--- src/rtl/alu_irq_ctrl.sv ---
// Interrupt-service stage for the ALU: captures tagged results into an event FIFO,
// acknowledges via alu_irq_clr, and keeps saturating counters plus a stuck-irq flag.
module alu_irq_ctrl #(
    parameter int DEPTH       = 4,
    parameter int CLR_CYCLES  = 1,
    parameter int STUCK_LIMIT = 16,
    parameter int THRESH      = 2
) (
    input  logic                         alu_clk,
    input  logic                         rst,
    input  logic                         alu_irq,
    input  logic [7:0]                   alu_out,
    input  logic                         alu_enable_a,
    input  logic                         alu_enable_b,
    input  logic [1:0]                   alu_op_a,
    input  logic [1:0]                   alu_op_b,
    output logic                         alu_irq_clr,
    output logic                         evt_valid,
    input  logic                         evt_ready,
    output logic [10:0]                  evt_data,
    output logic [$clog2(DEPTH+1)-1:0]   fifo_level,
    output logic                         host_irq,
    output logic [15:0]                  irq_count,
    output logic [7:0]                   drop_count,
    output logic                         stuck_err
);
    localparam int LW = $clog2(DEPTH+1);
    localparam int PW = $clog2(DEPTH);
    localparam int SW = $clog2(STUCK_LIMIT+1);
    localparam logic [LW-1:0] FULL_LVL   = LW'(DEPTH);
    localparam logic [LW-1:0] THRESH_LVL = LW'(THRESH);
    localparam logic [3:0]    CLR_LAST   = 4'(CLR_CYCLES-1);
    localparam logic [SW-1:0] STUCK_LAST = SW'(STUCK_LIMIT-1);
    localparam logic [SW-1:0] STUCK_MAX  = SW'(STUCK_LIMIT);

    typedef enum logic [1:0] {S_IDLE, S_CLEAR, S_WAIT_LOW} state_t;

    state_t          r_state, w_state_next;
    logic [3:0]      r_clr_cnt;
    logic [SW-1:0]   r_stuck_cnt;
    logic            r_irq_clr, r_stuck_err, r_host_irq;
    logic            w_capture, w_clr_next, w_stuck_hit;

    logic [10:0]     r_mem [DEPTH];
    logic [PW-1:0]   r_wr_ptr, r_rd_ptr, w_rd_next;
    logic [LW-1:0]   r_level, w_level_next;
    logic [10:0]     r_evt_data, w_rec;
    logic [15:0]     r_irq_count;
    logic [7:0]      r_drop_count;
    logic            w_full, w_pop, w_push, w_drop, w_mode;
    logic [1:0]      w_op;

    // FSM state register
    always_ff @(posedge alu_clk or posedge rst) begin
        if (rst) begin
            r_state     <= S_IDLE;
            r_clr_cnt   <= '0;
            r_stuck_cnt <= '0;
            r_irq_clr   <= 1'b0;
            r_stuck_err <= 1'b0;
        end else begin
            r_state   <= w_state_next;
            r_irq_clr <= w_clr_next;
            r_clr_cnt <= (r_state == S_CLEAR) ? r_clr_cnt + 4'd1 : 4'd0;
            if (r_state == S_WAIT_LOW && alu_irq) begin
                if (r_stuck_cnt != STUCK_MAX)
                    r_stuck_cnt <= r_stuck_cnt + SW'(1);
            end else begin
                r_stuck_cnt <= '0;
            end
            if (w_stuck_hit)
                r_stuck_err <= 1'b1;
        end
    end

    // FSM next state
    always_comb begin
        w_state_next = r_state;
        case (r_state)
            S_IDLE:     if (alu_irq) w_state_next = S_CLEAR;
            S_CLEAR:    if (r_clr_cnt == CLR_LAST) w_state_next = S_WAIT_LOW;
            S_WAIT_LOW: if (!alu_irq) w_state_next = S_IDLE;
            default:    w_state_next = S_IDLE;
        endcase
    end

    // FSM outputs; alu_irq_clr is registered from the upcoming state
    always_comb begin
        w_capture   = (r_state == S_IDLE) && alu_irq;
        w_clr_next  = (w_state_next == S_CLEAR);
        w_stuck_hit = (r_state == S_WAIT_LOW) && alu_irq && (r_stuck_cnt == STUCK_LAST);
    end

    always_comb begin
        w_mode = !(alu_enable_a && !alu_enable_b);
        w_op   = w_mode ? alu_op_b : alu_op_a;
        w_rec  = {w_mode, w_op, alu_out};
    end

    assign w_full    = (r_level == FULL_LVL);
    assign w_pop     = evt_valid && evt_ready;
    assign w_push    = w_capture && (!w_full || w_pop);
    assign w_drop    = w_capture && !w_push;
    assign w_rd_next = w_pop ? r_rd_ptr + PW'(1) : r_rd_ptr;

    always_comb begin
        w_level_next = r_level;
        if (w_push && !w_pop)
            w_level_next = r_level + LW'(1);
        else if (w_pop && !w_push)
            w_level_next = r_level - LW'(1);
    end

    always_ff @(posedge alu_clk) begin
        if (w_push)
            r_mem[r_wr_ptr] <= w_rec;
    end

    // evt_data is a registered copy of the next head, so it simply holds when empty
    always_ff @(posedge alu_clk or posedge rst) begin
        if (rst) begin
            r_wr_ptr     <= '0;
            r_rd_ptr     <= '0;
            r_level      <= '0;
            r_evt_data   <= '0;
            r_host_irq   <= 1'b0;
            r_irq_count  <= '0;
            r_drop_count <= '0;
        end else begin
            if (w_push)
                r_wr_ptr <= r_wr_ptr + PW'(1);
            r_rd_ptr   <= w_rd_next;
            r_level    <= w_level_next;
            r_host_irq <= (w_level_next >= THRESH_LVL);
            if (w_level_next != '0)
                r_evt_data <= (w_push && r_wr_ptr == w_rd_next) ? w_rec : r_mem[w_rd_next];
            if (w_capture && r_irq_count != 16'hFFFF)
                r_irq_count <= r_irq_count + 16'd1;
            if (w_drop && r_drop_count != 8'hFF)
                r_drop_count <= r_drop_count + 8'd1;
        end
    end

    assign alu_irq_clr = r_irq_clr;
    assign evt_valid   = (r_level != '0);
    assign evt_data    = r_evt_data;
    assign fifo_level  = r_level;
    assign host_irq    = r_host_irq;
    assign irq_count   = r_irq_count;
    assign drop_count  = r_drop_count;
    assign stuck_err   = r_stuck_err;
endmodule

--- config.mk ---
export PLATFORM = ihp-sg13g2
export DESIGN_NAME = alu_irq_ctrl
export DESIGN_NICKNAME = d
export VERILOG_FILES = /design/src/rtl/alu_irq_ctrl.sv
export SDC_FILE = /design/constraint.sdc
export NUM_CORES = 1
export LEC_CHECK = 0
export BUFFER_PORTS_ARGS = -buffer_cell sg13g2_buf_2
export CAP_MARGIN = 10
export CORE_ASPECT_RATIO = 0.9
export CORE_MARGIN = 20
export CORE_UTILIZATION = 30
export DETAILED_ROUTE_END_ITERATION = 7
export HOLD_SLACK_MARGIN = 0.1
export REMOVE_ABC_BUFFERS = 1
export SYNTH_ARGS = -nofsm -noshare
export SYNTH_HDL_FRONTEND = slang
export SYNTH_SLANG_ARGS = --single-unit
--- constraint.sdc ---
create_clock -name alu_clk -period 3.35 [get_ports alu_clk]
set_input_delay 0.5025 -clock alu_clk [delete_from_list [all_inputs] [get_ports alu_clk]]
set_output_delay 0.5025 -clock alu_clk [all_outputs]
set_load 0.05 [all_outputs]
-- Yosys cells after proc, flatten, opt, wreduce, memory -nomap -nowiden
Memories as Yosys holds them, arrays and structs flattened. A register that Yosys moved wholly into a read port is not among the register bits.
Index checks and enable logic that the tools add are counted.
- memories: 1
- RAM bits: 44
- logic and storage cells: 64
- output and inout port bits: 42
- register bits: 45
- input port bits: 18
- mux-type cells: 13
- equal/unequal tests: 9
- $add $sub $neg: 8
- order comparisons: 1
- reduce and logical (&&, ||, !) cells: 21
- memories (memory ; words ; width ; read ports ; clocked after memory_dff ; write ports ; RTL line ; text):
    r_mem ; 4 ; 11 ; 1 ; 1 ; 1 ; 44 ; logic [10:0] r_mem [DEPTH];
- operators by type and width (cell ; count):
    16-bit by 1-bit adder with 16-bit output, second input constant ; 1
    16-bit != test, second input constant ; 1
    1-bit logical AND ; 11
    2-bit two-way mux ; 5
    5-bit two-way mux ; 2
    8-bit by 1-bit adder with 8-bit output, second input constant ; 1
    8-bit != test, second input constant ; 1
    3-bit two-way mux ; 2
    2-bit one-hot mux with 3 select lines ; 1
    3-bit nonzero test ; 2
    5-bit by 1-bit adder with 5-bit output, second input constant ; 1
    5-bit by 4-bit == test with 1-bit output, second input constant ; 1
    1-bit zero test ; 5
    5-bit != test, second input constant ; 1
    2-bit by 1-bit adder with 2-bit output, second input constant ; 2
    4-bit by 1-bit adder with 4-bit output, second input constant ; 1
    2-bit by 1-bit == test with 1-bit output, second input constant ; 2
    4-bit zero test ; 1
    4-bit two-way mux ; 1
    3-bit by 1-bit adder with 3-bit output, second input constant ; 1
    3-bit == test, second input constant ; 1
    3-bit by 2-bit greater-or-equal comparator with 1-bit output, second input constant ; 1
    3-bit by 1-bit subtractor with 3-bit output, second input constant ; 1
    2-bit == test, second input constant ; 1
    4 further kinds ; 5

-- Depth between registers and ports, before layout
Gate-level depths: netlist (run 1).
- depth in word-level cells: 9
- depth in mapped cells: 10
- gate-level depth less buffers: 6

-- Least setup slack after synthesis (run 1)
Ideal clock, no wire load.
- path kind: register to register
- from: register r_level[0], in the netlist fifo_level[0]
- to: register r_evt_data[0], in the netlist evt_data[0], read port of r_mem
- clock period less this slack: 1.588 ns
- data required time: 3.212 ns
- path buffers: 4
- setup time: 0.138 ns
- stages on the path, launching flop included: 11
- path slack: 1.762 ns
- arrival: 1.450 ns
- cell sequence: dfrbpq_1 buf_8 or3_1 buf_4 nand4_1 a21o_1 a221oi_1 buf_4 buf_16 nor4_2 a221oi_1
- cells in the longest elaborated chain, start to end: 9
- elaborated cells between the ends (all ways): 16
- classes of those cells: add/sub: 2; eq/ne: 1; mux: 3; reduce/logical: 10
- ends and longest elaborated chain (item ; RTL line ; text):
    from (decl) ; 46 ; logic [LW-1:0] r_level, w_level_next;
    from (signal assigned) ; 133 ; r_level <= w_level_next;
    3-bit nonzero test (*) ; 145 ; assign evt_valid = (r_level != '0);
    net evt_valid ; 18 ; output logic evt_valid,
    1-bit logical AND (*) ; 101 ; assign w_pop = evt_valid && evt_ready;
    1-bit logical OR ; 102 ; assign w_push = w_capture && (!w_full || w_pop);
    1-bit logical AND ; 102 ;
    1-bit zero test ; 110 ; else if (w_pop && !w_push)
    1-bit logical AND ; 110 ;
    3-bit two-way mux ; 110 ;
    3-bit two-way mux ; 108 ; if (w_push && !w_pop)
    3-bit nonzero test ; 135 ; if (w_level_next != '0)
    to (decl) ; 47 ; logic [10:0] r_evt_data, w_rec;
Mark *: on every way through the listed nets, which the timed path passes. The rest lies on a longest branch.
A chain may end at the register's enable or synchronous reset.

-- Worst setup path in the final report (run 1)
- from: register r_level[2], in the netlist fifo_level[2]
- to: register r_evt_data[8], in the netlist evt_data[8], read port of r_mem
- cells in the longest elaborated chain, start to end: 9
- elaborated cells between the ends (all ways): 16
- classes of those cells: add/sub: 2; eq/ne: 1; mux: 3; reduce/logical: 10
- ends and longest elaborated chain (item ; RTL line):
    3-bit == test or 3-bit nonzero test (tied branches) ; 100, 145
    1-bit zero test or 1-bit logical AND (tied branches) ; 102, 101
    1-bit logical OR ; 102
    1-bit logical AND ; 102
    1-bit zero test ; 110
    1-bit logical AND ; 110
    3-bit two-way mux ; 110
    3-bit two-way mux ; 108
    3-bit nonzero test ; 135
Parallel ways exist; a longest one is shown, timed or not.

==> metrics, run 1 <==
post-route cell area 10800 sq um; period utilization 62.7%; CTS clk-pin slew, worst paths 30 ps; Setup WS post-layout 1250 ps; area leader, netlist dfrbpq_1; post-synthesis cell count 506; worst vdd ir 0.00961 V; Layout Cells excl Fill 642; GRT overflow 0; Max Cap Viol 0; pre-CTS setup slack 986 ps; Switch Pwr 1.39 mW; postcts setup bufs 0; CTS sink count 99; n_taps 0; vias in the first global route 4093; Synth Cell Area 9270 sq um; vias 3839; synth cell count leaders dfrbpq_1 (99), nand3_1 (91), mux2_1 (43); Reg2Reg Launch Point fifo_level[2]$_DFF_PP0_; CP Max Fanout 8; cell internal pwr 3.47 mW; worst rel slew slack 70.8%; Port Buffers 59; DR iter-0 viols 126; root buffer cell buf_8; Core ar. 30000 sq um; Area contributors post-synth dfrbpq_1 (52%), nand3_1 (8.9%), mux2_1 (8.4%); slowest CP cell a221oi_1; Num CTS Buffers 17; power share of the combinational group 27.8%; Worst-Margin Slew 732 ps; DRT Wirelength 16700 microns; Clock Skews 5.87 ps; Clk pwr share 22.4%; DR DRC count 0; boundary pin count 60; Die Width 225 microns; cell family with most CP delay compound AO/OA/AOI/OAI gates; # setup viols final 0; fin crit period 2100 ps; Initial Util 30.9%; unrepaired setup endpoints after global routing no; crit-path max cell delay 600 ps; post-placement cell count 612; Seq/Total Area, Yosys 52.3%; Area after DPL 10000 sq um; count leader, synth dfrbpq_1; # rows 43; Seq pwr share 49.8%; maximum buffer depth of the clock tree 2; Mapped Avg Cell Area 18.3 sq um; area occupied by multi-input gates 3880 sq um; first-pass GRT wire length 26400 microns; top cell type's share of synthesized area 52.3%; fin nets 649; Static Leak 1260 nW; GPL Wtd Cong 0.511; crit-path cells or3_1 -> nand4_1 -> a21o_1 -> a221oi_1 -> buf_1 -> nor4_2 -> a221oi_1; post-synth cell types 32; Final HPWL DP 12700 microns; Yosys reg bits 99; Power Dens Cells 449 nW/um^2; setup tns final 0 ps; max-fanout violation count 1; DRT Pass-1 Iters 4; CP Capture Type flip-flop; CTS H-tree lvls 4; Crit path required time 3500 ps; Hold Vio Cnt, Final 0; Routed Antenna Nets 0; hold_sp drop_count[4]$_DFFE_PP0P_; fin. max-slew vios 0; initial antenna violation count 0; worst hold path type flip-flop to flip-flop; DR vias/cell 5.98; Buf/Inv on CP 1; area added between synthesis and finish 16.8%; Sw Share 28.6%; Crit. Startpoint fifo_level[2]$_DFF_PP0_; hold-fix buffers at CTS 0; failing checks max-fanout violations; ratio of cells with drive above 1 in the final layout 13.6%; Final Total Pwr 4.86 mW; routed len/inst 26.0 microns; Post-CTS Resized 0; CTS tree built; Register Area 4850 sq um; die area 46600 sq um; status complete, but fails checks; All-Layer GR Usage 4.92%; fillers 1915; Top FF cell, synth dfrbpq_1; largest net degree at the start of global routing 17; DIE HEIGHT 207 microns; ant diodes 0; Fmax achieved 476 MHz; CP Launch Type flip-flop; most used cell, CP a221oi_1; Crit path arrival time 2250 ps; clock network latency to the later pin of the worst-skew pair 300 ps; YS warnings 1; Crit Path Class flip-flop to flip-flop
-- power groups by stage --
| stage | Clock, mW | Sequential (mW) | Combinational, mW |
|---|---|---|---|
| 3_3_place_gp | 0 | 2.44 | 1.35 |
| 3_5_place_dp | 0 | 2.44 | 1.36 |
| 6_report | 1.09 | 2.42 | 1.35 |
| 4_1_cts | 1.11 | 2.43 | 1.36 |
| 2_1_floorplan | 0 | 2.58 | 0.776 |
| 5_1_grt | 1.16 | 2.47 | 1.48 |
-- final cells by class --
| class | count | share of cell area (%) |
|---|---|---|
| inverter | 19 | 0.956 |
| multi-input combinational | 348 | 35.9 |
| timing repair buffer | 102 | 7.83 |
| clock inverter | 13 | 0.654 |
| clock buffer | 17 | 6.92 |
| tie | 44 | 2.95 |
| sequential | 99 | 44.8 |
-- cell families (layout without fill, tap and decap cells) --
kind of cell,count (synthesis),count (layout),synth area share [%]
xor+xnor,28,28,4.39
compound gates,36,36,4.44
simple gates,241,241,24.6
mux,43,43,8.42
buf+inv,58,151,5.70
flops,99,99,52.3
other cells,1,44,0.0783
-- per-stage QoR --
stage	hold WS, ps	utilization [%]
after floorplan	273	-
after global placement	282	33.3
after detailed placement	286	33.3
after CTS	298	36.0
after global routing	310	36.0
final	292	36.0
-- registers in the layout, summed over array words and instances, names as in the netlist, 2 cells and up --
register,flops
r_stuck_cnt,5
r_mem,44
r_clr_cnt,4
r_rd_ptr,2
fifo_level,3
irq_count,16
drop_count,8
r_state,2
evt_data,11
r_wr_ptr,2
-- placed cells by master (no fill, tap or decap), types with 8 or more instances in the layout --
cell type  count
dfrbpq_1      99
nand3_1       91
buf_2         59
tiehi         44
mux2_1        43
buf_1         43
nand2_1       36
inv_1         32
nand4_1       27
nor2_1        27
xnor2_1       18
buf_16        16
a221oi_1      13
o21ai_1       12
nor2b_1       11
nand2b_1      10
xor2_1        10
nor4_2         9
nor3_1         8
-- path summary, 6_finish.rpt --
| check | cells past startpoint | endpoint | slack (ps) |
|---|---|---|---|
| worst max-delay path | 7 | evt_data[8]$_DFFE_PP0P_ | 1250 |
| worst min-delay path | 1 | drop_count[4]$_DFFE_PP0P_ | 290 |
| worst max register to register | 7 | evt_data[8]$_DFFE_PP0P_ | 1250 |
| worst min register to register | 1 | drop_count[4]$_DFFE_PP0P_ | 290 |
| max in group asynchronous | 5 | r_stuck_cnt[4]$_DFFE_PP0P_ | 2040 |
| min in group asynchronous | 2 | drop_count[2]$_DFFE_PP0P_ | 540 |
-- per-layer routing --
| metal | global-route usage, % | routed length, microns |
|---|---|---|
| Metal2 | 11.4 | 8570 |
| Metal5 | 0 | 0 |
| Metal3 | 8.61 | 8040 |
| Metal4 | 0 | 106 |
(Power assumes the default switching activity.)
==> run 2: changes to the inputs <==
==> constraint.sdc (replaced) <==
create_clock -name alu_clk -period 1.7 [get_ports alu_clk]
set_input_delay 0.255 -clock alu_clk [delete_from_list [all_inputs] [get_ports alu_clk]]
set_output_delay 0.255 -clock alu_clk [all_outputs]
set_load 0.05 [all_outputs]
==> metrics, run 2 (synthesis results as in run 1) <==
pre-CTS setup slack 42.4 ps (-944 ps); CP Max Fanout 8 (unchanged); routed len/inst 25.5 microns (-2.1%); largest net degree at the start of global routing 17 (unchanged); post-route cell area 11000 sq um (+2.0%); DR vias/cell 5.95 (-0.47%); clock network latency to the later pin of the worst-skew pair 300 ps (about the same); status complete, but fails checks; hold_sp alu_out[0]; # rows 43 (unchanged); # setup viols final 0 (unchanged); setup tns final 0 ps (unchanged); fillers 1916 (+0.052%); Power Dens Cells 877 nW/um^2 (+95%); unrepaired setup endpoints after global routing no; Worst R2R Setup Slack 160 ps (-1090 ps); CTS tree built; DR DRC count 0 (unchanged); Initial Util 30.9% (unchanged); Critical R2R Capture evt_data[10]$_DFFE_PP0P_; area added between synthesis and finish 19.1%; Reg2Reg Launch Point fifo_level[2]$_DFF_PP0_; Fmax achieved 651 MHz (+37%); boundary pin count 60 (unchanged); Setup WS post-layout 164 ps (-1090 ps); Final Total Pwr 9.68 mW (+99%); most used cell, CP a221oi_1; r2r worst-path depth 8 (+1); crit-path max cell delay 240 ps (-360 ps); Area after DPL 10200 sq um (+1.8%); first-pass GRT wire length 26500 microns (+0.19%); Hold Path Depth 2 (+1); Die Width 225 microns (unchanged); root buffer cell buf_8; die area 46600 sq um (unchanged); initial antenna violation count 0 (unchanged); fin nets 672 (+3.5%); CTS sink count 99 (unchanged); fin. max-slew vios 0 (unchanged); CP Launch Type flip-flop; Largest Register r_mem; Clock Skews 2.18 ps (-3.69 ps); worst vdd ir 0.0198 V (+110%); Crit Path Class flip-flop to flip-flop; Hold Vio Cnt, Final 0 (unchanged); Final HPWL DP 13100 microns (+2.5%); final hold slack 190 ps (-103 ps); GRT overflow 0 (unchanged); Max Cap Viol 0 (unchanged); hold-fix buffers at CTS 0 (unchanged); Port Buffers 59 (unchanged); vias in the first global route 4143 (+1.2%); Static Leak 1240 nW (-1.3%); CP Capture Type flip-flop; Buf/Inv on CP 2 (+1); Routed Antenna Nets 0 (unchanged); slowest CP cell a221oi_1; DRT Pass-1 Iters 5 (+1); cell family with most CP delay compound AO/OA/AOI/OAI gates; GPL Wtd Cong 0.513 (+0.47%); Crit path arrival time 1710 ps (-540 ps); worst hold path type input pin to flip-flop; maximum buffer depth of the clock tree 2 (unchanged); vias 3958 (+3.1%); commonest non-fill, non-tap cell in the layout dfrbpq_1; ant diodes 0 (unchanged); n_taps 0 (unchanged); Largest register FFs 44 (unchanged); crit-path cells or3_1 -> a221oi_1 -> nand2_1 -> a221oi_1 -> buf_1 -> buf_2 -> a21o_1 -> o21ai_1; Core Util, Final 36.8% (+0.72 points); worst rel slew slack 88.3% (+18 points); failing checks max-fanout violations; DR iter-0 viols 150 (+19%); Crit path required time 1880 ps (-1620 ps); most frequent cells in the layout dfrbpq_1 (98), nand3_1 (91), buf_2 (73); Layout Cells excl Fill 665 (+3.6%); fin crit period 1540 ps (-565 ps); DRT Wirelength 17000 microns (+1.4%); ratio of cells with drive above 1 in the final layout 15.8% (+2.2 points); max-fanout violation count 1 (unchanged); Worst-Margin Slew 292 ps (-440 ps); post-placement cell count 632 (+3.3%); CTS H-tree lvls 4 (unchanged); Hold Path End r_mem[1][0]$_DFFE_PP_; DIE HEIGHT 207 microns (unchanged); CTS clk-pin slew, worst paths 30 ps (about the same); period utilization 90.3% (+28 points); Core ar. 30000 sq um (unchanged); All-Layer GR Usage 4.97% (+0.054 points); Num CTS Buffers 17 (unchanged)
==> run 2: changes by cell type in the layout (fill, tap and decap cells not counted) <==
cell	previous run	this run
nor3_1	8	7
buf_2	59	73
dfrbpq_1	99	98
dfrbpq_2	0	1
buf_4	0	2
buf_1	43	50
nor3_2	1	2
==> run 2: repair_timing <==
item	CTS	global route
setup endpoints to repair	0	7
setup buffers	0	3
resized for setup	0	5
==> run 2: per-layer routing <==
layer   part of all wire [%]  wire length, microns  track usage, %  vias to the layer above
Metal5                  0.17                    28               0                        -
Metal2                    51                  8730            11.5                     1787
Metal4                  0.74                   125               0                        2
Metal1                     -                     -               -                     2138
Metal3                    48                  8070            8.70                       31
==> run 2: final cells by class <==
class | instances | area, sq um | share of cell area, %
repair buffers | 125 | 1050 | 9.55
tie cells | 44 | 319 | 2.89
clock inverters | 13 | 70.8 | 0.641
clock buffers | 17 | 749 | 6.79
inverters | 19 | 103 | 0.937
flip-flops and latches | 99 | 4850 | 44.0
multi-input cells | 348 | 3890 | 35.2
==> run 2: worst max path at each step <==
stage / end / slack (ps) / depth (start not counted) / startpoint
6_report: evt_data[10]$_DFFE_PP0P_ / 160 / 8 / fifo_level[2]$_DFF_PP0_
5_1_grt: evt_data[1]$_DFFE_PP0P_ / 20 / 9 / fifo_level[1]$_DFF_PP0_
4_1_cts: evt_data[1]$_DFFE_PP0P_ / 120 / 9 / fifo_level[2]$_DFF_PP0_
3_5_place_dp: evt_data[1]$_DFFE_PP0P_ / 40 / 9 / evt_ready
3_3_place_gp: evt_data[1]$_DFFE_PP0P_ / 120 / 9 / evt_ready
2_1_floorplan: evt_data[7]$_DFFE_PP0P_ / -800 / 6 / fifo_level[0]$_DFF_PP0_
==> run 2: worst reg2reg max path: stages, from the launching register on <==
cell and delay (ps):
dfrbpq_2 210, or3_1 210, a221oi_1 240, nand2_1 100, a221oi_1 210, buf_1 120
buf_2 140, a21o_1 130, o21ai_1 50
==> run 2: power breakdown <==
part	internal (mW)	switching, mW
clock network	1.43	0.706
registers	4.35	0.432
logic	1.14	1.63
total	6.92	2.76
==> run 3: changes to the inputs <==
--- a/config.mk
+++ b/config.mk
@@ -12,6 +12,7 @@
 export CORE_UTILIZATION = 30
 export DETAILED_ROUTE_END_ITERATION = 7
 export HOLD_SLACK_MARGIN = 0.1
+export PLACE_DENSITY_LB_ADDON = 0.3
 export REMOVE_ABC_BUFFERS = 1
 export SYNTH_ARGS = -nofsm -noshare
 export SYNTH_HDL_FRONTEND = slang
==> metrics, run 3 (synthesis results as in run 1) <==
fin. max-slew vios 0 (unchanged); Final Total Pwr 9.83 mW (+1.5%); CTS tree built; Hold Path Depth 2 (unchanged); final hold slack 185 ps (-4.76 ps); boundary pin count 60 (unchanged); failing checks max-fanout violations; DR DRC count 0 (unchanged); ant diodes 0 (unchanged); Largest Register r_mem; # rows 43 (unchanged); Critical R2R Capture evt_data[6]$_DFFE_PP0P_; Max Cap Viol 0 (unchanged); root buffer cell buf_8; area added between synthesis and finish 19.6%; die area 46600 sq um (unchanged); CTS clk-pin slew, worst paths 30 ps (about the same); routed len/inst 27.4 microns (+7.5%); DIE HEIGHT 207 microns (unchanged); initial antenna violation count 0 (unchanged); # setup viols final 0 (unchanged); vias 4091 (+3.4%); worst rel slew slack 86.2% (-2.1 points); CP Max Fanout 8 (unchanged); status complete, but fails checks; GPL Wtd Cong 0.512 (-0.31%); CTS sink count 99 (unchanged); Clock Skews 3.74 ps (+1.56 ps); Hold Vio Cnt, Final 0 (unchanged); Port Buffers 59 (unchanged); r2r worst-path depth 9 (+1); Setup WS post-layout 107 ps (-57.0 ps); Static Leak 1250 nW (+0.46%); fin crit period 1590 ps (+57.0 ps); Die Width 225 microns (unchanged); Hold Path End r_mem[2][4]$_DFFE_PP_; Num CTS Buffers 17 (unchanged); unrepaired setup endpoints after global routing no; DRT Wirelength 18300 microns (+7.8%); Core ar. 30000 sq um (unchanged); DR vias/cell 6.13 (+3.1%); fillers 1894 (-1.1%); worst vdd ir 0.0115 V (-42%); largest net degree at the start of global routing 17 (unchanged); Final HPWL DP 14100 microns (+8.1%); Worst-Margin Slew 345 ps (+52.9 ps); Crit Path Class flip-flop to flip-flop; hold-fix buffers at CTS 0 (unchanged); Crit path required time 1870 ps (about the same); CTS H-tree lvls 4 (unchanged); clock network latency to the later pin of the worst-skew pair 300 ps (about the same); most frequent cells in the layout dfrbpq_1 (99), nand3_1 (91), buf_2 (72); Fmax achieved 628 MHz (-3.6%); commonest non-fill, non-tap cell in the layout dfrbpq_1; Routed Antenna Nets 0 (unchanged); first-pass GRT wire length 28400 microns (+7.2%); fin nets 674 (+0.30%); ratio of cells with drive above 1 in the final layout 15.7% (-0.047 points); vias in the first global route 4313 (+4.1%); Initial Util 30.9% (unchanged); CP Capture Type flip-flop; DR iter-0 viols 156 (+4.0%); CP Launch Type flip-flop; hold_sp alu_out[4]; worst hold path type input pin to flip-flop; max-fanout violation count 1 (unchanged); Largest register FFs 44 (unchanged); Power Dens Cells 887 nW/um^2 (+1.1%); Reg2Reg Launch Point fifo_level[2]$_DFF_PP0_; DRT Pass-1 Iters 4 (-1); pre-CTS setup slack 25.7 ps (-16.7 ps); Worst R2R Setup Slack 110 ps (-60 ps); period utilization 93.7% (+3.4 points); GRT overflow 0 (unchanged); Crit path arrival time 1760 ps (+50 ps); maximum buffer depth of the clock tree 2 (unchanged); All-Layer GR Usage 5.30% (+0.33 points); n_taps 0 (unchanged)
-- run 3: cell count changes in the layout (fill, tap and decap cells not counted), sizes merged --
cell / change
buf: +2
-- run 3: timing repair --
item | CTS | global route
resized for setup | 0 | 0
setup buffers | 0 | 6
endpoints found under the setup margin | 0 | 6
endpoints found under the hold margin | 0 | 0
-- run 3: per-stage QoR --
step	instance area (sq um)	instances	TNS [ps]	utilization (%)
after global placement	10200	631	0	34.0
after CTS	11000	661	0	36.7
final	11100	667	0	36.9
after detailed placement	10200	631	0	34.0
after global routing	11100	667	0	36.9
after floorplan	9160	510	-8810	-
-- run 3: how the worst max path moves through the flow --
stage	from	endpoint	slack [ps]	cells past startpoint
floorplan	fifo_level[0]$_DFF_PP0_	evt_data[7]$_DFFE_PP0P_	-800	6
global placement	evt_ready	evt_data[7]$_DFFE_PP0P_	120	9
detailed placement	evt_ready	evt_data[0]$_DFFE_PP0P_	30	9
CTS	fifo_level[2]$_DFF_PP0_	evt_data[0]$_DFFE_PP0P_	80	8
global route	fifo_level[2]$_DFF_PP0_	evt_data[0]$_DFFE_PP0P_	10	8
finish	fifo_level[2]$_DFF_PP0_	evt_data[6]$_DFFE_PP0P_	110	9
-- run 3: report_power, final --
| part | switching, mW | internal, mW |
|---|---|---|
| logic | 1.69 | 1.19 |
| clock network | 0.723 | 1.43 |
| registers | 0.446 | 4.34 |
-- run 3: layout make-up --
class / count / area (sq um) / area share (%)
flip-flops and latches: 99 / 4850 / 43.8
multi-input cells: 348 / 3880 / 35.0
repair buffers: 127 / 1110 / 9.99
clock buffers: 17 / 749 / 6.76
tie cells: 44 / 319 / 2.88
inverters: 19 / 103 / 0.933
clock inverters: 13 / 70.8 / 0.639
-- run 3: worst max-delay path: stages (launching register included) --
cell	delay [ps]
dfrbpq_1	250
or3_1	210
buf_2	100
and2_1	170
buf_2	150
buf_2	130
nand3_1	60
nand4_1	180
nor4_2	150
a221oi_1	60
-- run 3: metal layers --
layer | up-vias | routed length (microns) | GRT usage [%]
Metal1 | 2144 | - | -
Metal2 | 1836 | 9150 | 12.7
Metal3 | 111 | 8510 | 8.93
Metal4 | 0 | 620 | 0.0382
Metal5 | - | 0 | 0
